--- src/rtl/vtg_register.sv ---
// Parameterised storage register: write-enabled capture of datain on the rising clock edge,
// asynchronous active-high reset to a per-instance pattern.
module vtg_register #(
    parameter int              SIZE    = 8,
    parameter logic [SIZE-1:0] RST_VAL = {SIZE{1'b0}}
) (
    input  logic            clk,
    input  logic            rst,
    input  logic            we,
    input  logic [SIZE-1:0] datain,
    output logic [SIZE-1:0] dataout
);

    generate
        if (SIZE < 1) begin : gen_bad_size
            $fatal(1, "vtg_register: SIZE must be at least 1");
        end
    endgenerate

    logic [SIZE-1:0] data_d;
    logic [SIZE-1:0] data_q;

    always_comb begin
        data_d = data_q;
        if (we) begin
            data_d = datain;
        end
    end

    // Each bit maps to a flop with async set or clear chosen by its RST_VAL bit.
    always_ff @(posedge clk or posedge rst) begin
        if (rst) begin
            data_q <= RST_VAL;
        end else begin
            data_q <= data_d;
        end
    end

    assign dataout = data_q;

endmodule

--- config.mk ---
export PLATFORM = ihp-sg13g2
export DESIGN_NAME = vtg_register
export DESIGN_NICKNAME = d
export VERILOG_FILES = /design/src/rtl/vtg_register.sv
export SDC_FILE = /design/constraint.sdc
export NUM_CORES = 1
export LEC_CHECK = 0
export BUFFER_PORTS_ARGS = -buffer_cell sg13g2_buf_2
export CAP_MARGIN = 15
export CELL_PAD_IN_SITES_DETAIL_PLACEMENT = 2
export CELL_PAD_IN_SITES_GLOBAL_PLACEMENT = 2
export CORE_AREA = 24 24 87 90
export DETAILED_ROUTE_END_ITERATION = 16
export DIE_AREA = 0 0 111 114
export GPL_TIMING_DRIVEN = 0
export PLACE_DENSITY = 0.48
export REMOVE_ABC_BUFFERS = 1
export SKIP_CTS_REPAIR_TIMING = 1
export SYNTH_ARGS = -nofsm -noshare
export SYNTH_HDL_FRONTEND = slang
export SYNTH_SLANG_ARGS = --single-unit
--- constraint.sdc ---
create_clock -name clk -period 0.8 [get_ports clk]
set_clock_uncertainty 0.2 [all_clocks]
set_input_delay 0.08 -clock clk [delete_from_list [all_inputs] [get_ports clk]]
set_output_delay 0.08 -clock clk [all_outputs]
set_load 0.01 [all_outputs]
==> impl_metrics.csv, run 1 <==
group,metric,value,unit
status,status,"finished, violations left",
status,violations,"negative setup slack",
cts,numCtsBuffers,3,
placement,numPortBuffers,18,
global_route,grt_pass1_vias,255,
detailed_routing,wl_metal2,621,um
logic_synthesis,postSynthAreaPerCell,32.7,um^2
floorplanning,rows,16,
timing,setup_ws,-1.64,ps
cells_and_area,seq_area,392,um^2
hold_path,min_path_type,"in2reg",
timing,drv_fanout,0,
logic_synthesis,synth.distinct_cells,4,
timing,rsz0062_at_grt,"no",
power_and_ir_drop,leakage,186,nW
detailed_routing,viasPerCell,5.22,
cts,cts.path.max_buffers,2,
worst_setup_path,startpoint_type,"primary input",
cells_and_area,diodes,0,
worst_setup_path,crit_slowest_cell,"dlygate4sd3_1",
worst_setup_path,reg2reg_depth,1,
timing,fmaxAchievable,1250,MHz
cts,clkSinkCount,8,
worst_setup_path,path_max_fanout,1,
floorplanning,start_util,15.5,%
floorplanning,core_area,3800,um^2
global_route,grt_remaining_overflow,0,
cts,root_buffer,"buf_2",
timing,setup_viol_count_final,1,
cts,clkTransAtPathRegs,50,ps
worst_setup_path,required,630,ps
floorplanning,die_h,114,um
detailed_routing,wl_per_cell,32.7,um
timing,finalCritPeriodShare,100,%
timing,worstMarginPinSlew,214,ps
logic_synthesis,yosysTopAreaCellShare,66.7,%
detailed_routing,dr_total_vias,240,
detailed_routing,dr.first_iter.drc_count,13,
logic_synthesis,synth.area.top_cells,"dfrbpq_1 67%, mux2_1 25%, buf_16 7.7%, inv_1 0.93%",
hold_path,whs_path_depth,2,
cells_and_area,postLayoutCoreUtil,22.7,%
cells_and_area,drive_above_1_share,45.7,%
worst_setup_path,cp_top_family,"buffers and inverters",
detailed_routing,wl_metal3,882,um
placement,dp_hpwl,1280,um
floorplanning,fp.dieW,111,um
cells_and_area,n_fill_cell,283,
detailed_routing,wl_metal4,0,um
timing,holdWs,28.4,ps
logic_synthesis,synthTopCellsByCount,"8 x dfrbpq_1, 8 x mux2_1, 1 x buf_16, 1 x inv_1",
cells_and_area,fin_nets,59,
floorplanning,die_area,12700,um^2
timing,min_period,802,ps
timing,drv_slew,0,
logic_synthesis,synth-seq-area-share,66.7,%
power_and_ir_drop,peakVddDrop,0.00499,V
detailed_routing,wirelength,1500,um
logic_synthesis,synth_ff_type,"dfrbpq_1",
flow_run,drv_cap,0,
detailed_routing,drt_drc_violations_left,0,
global_route,track_usage,1.73,%
detailed_routing,drt_first_pass_iters,2,
cells_and_area,multi_input_area,145,um^2
floorplanning,nWellTaps,0,
worst_setup_path,path_class,"in2reg",
logic_synthesis,ys_seq_elements,8,
cts,cts_tree,"built",
worst_setup_path,cp_num_cells,3,
global_route,grt_max_degree,9,
placement,place_congestion,0.527,
worst_setup_path,slowest_delay,360,ps
cts,htreeDepth,1,
worst_setup_path,crit_chain,"dlygate4sd3_1, buf_2, mux2_1",
cells_and_area,layout-area-overhead-vs-synth,46.9,%
logic_synthesis,yosysWarnings,1,
logic_synthesis,yosys.area.top_type,"dfrbpq_1",
cells_and_area,largest_reg_flops,8,
power_and_ir_drop,totalPowerFinal,857,uW
worst_setup_path,crit_buf_inv,2,
worst_setup_path,worstPathArrival,630,ps
power_and_ir_drop,power_density,992,nW/um^2
cts,clk_latency,150,ps
timing,hold_viol,0,
worst_setup_path,worstSetupEndpointType,"flop",
logic_synthesis,synth_area,588,um^2
timing,relSlewSlack,91.5,%
global_route,antenna_found_initial,0,
logic_synthesis,syn_inst,18,
floorplanning,io_pins,19,
global_route,grt_pass1_wl,2100,um
worst_setup_path,rrSetupSlack,170,ps
detailed_routing,ant_nets,0,
## cells by family after synthesis
| logic type | count (synthesis) | share of synthesized area [%] |
|---|---|---|
| mux | 8 | 24.7 |
| flops | 8 | 66.7 |
| buf+inv | 2 | 8.64 |
## path summary, 6_finish.rpt
path	start	to
max in group asynchronous	rst	dataout[6]
min in group asynchronous	rst	dataout[5]
worst max-delay path	datain[1]	dataout[1]
worst min register to register	dataout[5]	dataout[5]
worst max register to register	dataout[1]	dataout[1]
worst min-delay path	we	dataout[5]
## cell usage in the layout (no fill, tap or decap)
| master | n |
|---|---|
| mux2_1 | 8 |
| dlygate4sd3_1 | 8 |
| dfrbpq_1 | 8 |
| buf_2 | 21 |
| inv_1 | 1 |
## per-stage QoR
stage	instances	worst slack [ps]	cell area, um^2	TNS (ps)
floorplan	17	194	543	0
global placement	35	87.0	706	0
detailed placement	35	53.8	706	0
CTS	38	53.7	733	0
global route	46	3.15	864	0
finish	46	-1.64	864	-1.64
## power breakdown
| part | internal (mW) | switching, mW | total (mW) |
|---|---|---|---|
| sequential | 0.574 | 0.0121 | 0.586 |
| clock | 0.0740 | 0.0792 | 0.153 |
| combinational | 0.0759 | 0.0415 | 0.117 |
## area by class of cell
type / count / area share (%)
Sequential cell: 8 / 45.4
Timing Repair Buffer: 26 / 34.0
Multi-Input combinational cell: 8 / 16.8
Clock buffer: 3 / 3.15
Inverter: 1 / 0.630
## routing by layer
layer | global-route usage, % | share of wire [%]
Metal5 | 0 | 0
Metal4 | 0 | 0
Metal3 | 3.41 | 59
Metal2 | 3.51 | 41
Note: power is estimated with default switching activity, not from simulation.
==> inputs of run 2 (changes only) <==
Settings changed: ABC_AREA set to 1, PLACE_DENSITY 0.48 to 0.55.
==> impl_metrics.csv, run 2 <==
group,metric,value,unit
global_route,grt_pass1_vias,332,
cts,cts.path.max_buffers,2,
cells_and_area,layout.cells.non_filler,64,
cts,clkTransAtPathRegs,50,ps
logic_synthesis,yosys.area.top_type,"dfrbpq_1",
worst_setup_path,worstSetupEndpointType,"flop",
worst_setup_path,worstPathArrival,610,ps
logic_synthesis,synth_area,709,um^2
power_and_ir_drop,leakage,180,nW
timing,holdWs,-9.93,ps
worst_setup_path,slowest_delay,360,ps
logic_synthesis,syn_inst,35,
worst_setup_path,path_max_fanout,1,
worst_setup_path,crit_slowest_cell,"dlygate4sd3_1",
flow_run,drv_cap,0,
detailed_routing,wirelength,1600,um
worst_setup_path,required,650,ps
global_route,grt_max_degree,9,
global_route,grt_pass1_wl,2250,um
timing,relSlewSlack,90.9,%
cells_and_area,final_common_cell,"buf_2",
logic_synthesis,ys_seq_elements,8,
floorplanning,start_util,18.7,%
cts,root_buffer,"buf_2",
detailed_routing,dr_total_vias,303,
floorplanning,io_pins,19,
cells_and_area,n_fill_cell,279,
placement,place_congestion,0.513,
floorplanning,nWellTaps,0,
detailed_routing,viasPerCell,4.73,
cells_and_area,largest_reg_flops,8,
cells_and_area,layout-area-overhead-vs-synth,39.9,%
hold_path,min_path_type,"in2reg",
detailed_routing,wl_metal4,0,um
timing,setup_ws,40.1,ps
timing,setup_viol_count_final,0,
logic_synthesis,synth.most_common_cell,"nand2_2",
worst_setup_path,crit_chain,"dlygate4sd3_1, buf_2, nand2_1, nand2_2",
logic_synthesis,synth-seq-area-share,55.2,%
timing,finalCritPeriodShare,95.0,%
logic_synthesis,synthTopCellsByCount,"16 x nand2_2, 8 x dfrbpq_1, 8 x nand2_1",
cts,htreeDepth,1,
detailed_routing,wl_metal3,885,um
timing,tns,0,ps
global_route,grt_remaining_overflow,0,
logic_synthesis,postSynthAreaPerCell,20.3,um^2
floorplanning,fp.dieW,111,um
worst_setup_path,path_class,"in2reg",
placement,numPortBuffers,18,
logic_synthesis,synth.distinct_cells,6,
detailed_routing,dr.first_iter.drc_count,7,
cells_and_area,fin_nets,77,
timing,drv_fanout,0,
cts,clkSinkCount,8,
cts,cts_tree,"built",
cells_and_area,fin_area,992,um^2
placement,dp_hpwl,1270,um
worst_setup_path,crit_buf_inv,2,
status,status,"finished, violations left",
power_and_ir_drop,peakVddDrop,0.00227,V
floorplanning,core_area,3800,um^2
floorplanning,rows,16,
cells_and_area,diodes,0,
cells_and_area,drive_above_1_share,59.4,%
detailed_routing,wl_metal2,716,um
cts,clk_latency,160,ps
global_route,track_usage,1.86,%
floorplanning,die_area,12700,um^2
placement,dp_slack,-94.3,ps
timing,worstMarginPinSlew,229,ps
logic_synthesis,synth_ff_type,"dfrbpq_1",
timing,rsz0062_at_grt,"no",
detailed_routing,ant_nets,0,
worst_setup_path,cp_top_family,"buffers and inverters",
timing,hold_viol,8,
timing,drv_slew,0,
worst_setup_path,startpoint_type,"primary input",
global_route,antenna_found_initial,0,
power_and_ir_drop,power_density,885,nW/um^2
logic_synthesis,synth.area.top_cells,"dfrbpq_1 55%, nand2_2 25%, nand2_1 8.2%, buf_16 6.4%, inv_16 4.9%",
logic_synthesis,yosysTopAreaCellShare,55.2,%
floorplanning,die_h,114,um
detailed_routing,drt_drc_violations_left,0,
detailed_routing,drt_first_pass_iters,2,
logic_synthesis,yosysWarnings,1,
cells_and_area,final_cell_mix,"21 x buf_2, 16 x nand2_2, 8 x nand2_1, 8 x dfrbpq_1, 8 x dlygate4sd3_1",
placement,dp_cells,53,
cts,numCtsBuffers,3,
timing,min_period,760,ps
detailed_routing,wl_per_cell,25.0,um
placement,dpl_cell_area,835,um^2
timing,fmaxAchievable,1320,MHz
status,violations,"negative hold slack",
[run 2: changes by cell type after synthesis]
| cell | change |
|---|---|
| mux2_1 | -8 |
| nand2_1 | +8 |
| inv_16 | +1 |
| nand2_2 | +16 |
[run 2: layout make-up]
cell class | instances | area, um^2 | area share [%]
sequential | 8 | 392 | 39.5
clock buffer | 3 | 27.2 | 2.74
multi-input combinational | 24 | 232 | 23.4
timing repair buffer | 27 | 301 | 30.3
inverter | 2 | 39.9 | 4.02
[run 2: tightest hold or removal path, stage by stage]
cell and delay, ps:
buf_2 120, inv_16 50, nand2_2 30, nand2_2 30
[run 2: worst paths after layout]
check,start,endpoint,slack [ps],cells after the start
worst max-delay path,datain[3],dataout[3],40,4
worst min-delay path,we,dataout[4],-10,4
worst max register to register,dataout[2],dataout[2],200,2
min in group asynchronous,rst,dataout[0],110,2
worst min register to register,dataout[0],dataout[0],90,2
max in group asynchronous,rst,dataout[5],260,2
[run 2: kinds of logic (layout without fill, tap and decap cells)]
logic type | Yosys count | in the layout | synth area share [%]
and+or+nand+nor | 24 | 24 | 32.7
DFF | 8 | 8 | 55.2
buffers and inverters | 3 | 32 | 12.0
[run 2: report_power, final]
part	switching [mW]	internal (mW)
Combinational	0.0565	0.0707
Sequential	0.0135	0.572
Clock	0.0914	0.0743
Total	0.161	0.717
[run 2: metrics by stage]
| stage | power, mW | utilization (%) |
|---|---|---|
| global placement | 0.699 | 21.8 |
| detailed placement | 0.701 | 21.9 |
| finish | 0.878 | 26.1 |
| CTS | 0.866 | 22.7 |
| floorplan | 0.638 | - |
| global route | 0.921 | 26.1 |
[run 2: layer usage]
metal,up-vias,global-route usage [%],part of all wire (%)
Metal1,173,-,-
Metal2,130,3.74,45
Metal3,0,3.67,55
Metal4,0,0,0
Metal5,-,0,0
==> inputs of run 3 (changes only) <==
Settings changed: REMOVE_ABC_BUFFERS 1 to not set, SETUP_SLACK_MARGIN set to 0.05.
==> impl_metrics.csv, run 3 (synthesis results as in run 2) <==
group,metric,value,unit
placement,dp_cells,53,
cts,clkSinkCount,8,
detailed_routing,wirelength,1520,um
timing,worstMarginPinSlew,221,ps
cts,clk_latency,150,ps
worst_setup_path,slowest_delay,190,ps
cells_and_area,fin_area,914,um^2
detailed_routing,drt_drc_violations_left,0,
cts,clkTransAtPathRegs,50,ps
worst_setup_path,path_class,"reg2out",
detailed_routing,dr.first_iter.drc_count,35,
detailed_routing,dr_total_vias,277,
timing,hold_viol,8,
cells_and_area,drive_above_1_share,83.9,%
cells_and_area,final_cell_mix,"21 x buf_2, 16 x nand2_2, 8 x nand2_1, 8 x dfrbpq_2",
global_route,antenna_found_initial,0,
cells_and_area,multi_input_area,232,um^2
worst_setup_path,worstSetupEndpointType,"primary output",
power_and_ir_drop,power_density,945,nW/um^2
cells_and_area,layout.cells.non_filler,56,
floorplanning,fp.dieW,111,um
timing,holdWs,-104,ps
cts,cts_tree,"built",
floorplanning,nWellTaps,0,
placement,place_congestion,0.500,
worst_setup_path,cp_top_family,"flip-flops",
detailed_routing,viasPerCell,4.95,
floorplanning,die_h,114,um
timing,setup_viol_count_final,0,
timing,min_period,712,ps
worst_setup_path,path_max_fanout,2,
worst_setup_path,crit_slowest_cell,"dfrbpq_2",
cts,numCtsBuffers,3,
global_route,grt_remaining_overflow,0,
detailed_routing,ant_nets,0,
cells_and_area,layout-area-overhead-vs-synth,28.9,%
worst_setup_path,rrSetupSlack,210,ps
logic_synthesis,synth_fp_nets,46,
placement,numPortBuffers,17,
worst_setup_path,crit_buf_inv,1,
power_and_ir_drop,leakage,183,nW
floorplanning,start_util,18.7,%
worst_setup_path,crit_chain,"buf_2",
timing,drv_slew,0,
power_and_ir_drop,totalPowerFinal,864,uW
cells_and_area,diodes,0,
status,status,"finished, violations left",
power_and_ir_drop,peakVddDrop,0.00259,V
timing,rsz0062_at_grt,"no",
placement,dp_hpwl,1260,um
cts,htreeDepth,1,
cells_and_area,largest_reg_flops,8,
floorplanning,io_pins,19,
global_route,track_usage,1.82,%
timing,relSlewSlack,91.2,%
hold_path,min_path_type,"in2reg",
timing,finalCritPeriodShare,89.1,%
global_route,grt_pass1_wl,2230,um
global_route,grt_max_degree,9,
cells_and_area,seq_area,406,um^2
status,violations,"negative hold slack",
cells_and_area,final_common_cell,"buf_2",
cts,cts.path.max_buffers,2,
floorplanning,core_area,3800,um^2
placement,dpl_cell_area,871,um^2
detailed_routing,wl_per_cell,27.2,um
cells_and_area,n_fill_cell,286,
floorplanning,rows,16,
floorplanning,die_area,12700,um^2
global_route,grt_pass1_vias,336,
cts,root_buffer,"buf_2",
worst_setup_path,worstPathArrival,430,ps
timing,drv_fanout,0,
timing,fmaxAchievable,1400,MHz
flow_run,drv_cap,0,
worst_setup_path,startpoint_type,"flop",
worst_setup_path,required,520,ps
cells_and_area,fin_nets,69,
detailed_routing,drt_first_pass_iters,2,
==> run 3: path summary, 6_finish.rpt <==
| kind | start | end | cells past startpoint |
|---|---|---|---|
| worst min register to register | dataout[0] | dataout[0] | 2 |
| worst max register to register | dataout[6] | dataout[6] | 2 |
| max in group asynchronous | rst | dataout[5] | 2 |
| min in group asynchronous | rst | dataout[0] | 2 |
| worst max-delay path | dataout[5] | dataout[5] | 1 |
| worst min-delay path | we | dataout[0] | 3 |
==> run 3: power breakdown <==
part | switching, mW | internal (mW)
Combinational | 0.0535 | 0.0586
Sequential | 0.0132 | 0.584
Clock | 0.0808 | 0.0740
Total | 0.147 | 0.717
==> run 3: stage by stage <==
step	worst slack, ps	hold WS (ps)	util (%)	setup TNS, ps
floorplan	207	-13.2	-	0
global placement	83.0	52.5	22.7	0
detailed placement	-121	58.4	22.9	-907
CTS	40.0	-104	23.6	0
global route	53.3	-109	24.0	0
finish	87.6	-104	24.0	0
==> run 3: final cells by class <==
cell class | instances | share of cell area (%)
multi-input cells | 24 | 25.4
repair buffers | 18 | 17.9
flip-flops and latches | 8 | 44.4
clock buffers | 3 | 2.98
plain buffers | 1 | 4.96
inverters | 2 | 4.37
==> run 3: per-layer routing <==
layer	GRT usage [%]	up-vias	share of wire (%)	routed length [um]
Metal5	0	-	0	0
Metal4	0	0	0	0
Metal3	2.81	0	46	701
Metal2	4.70	124	54	820
Metal1	-	153	-	-
==> run 3: tightest hold or removal path, stage by stage <==
cell	delay, ps
buf_16	60
nand2_1	40
nand2_2	40
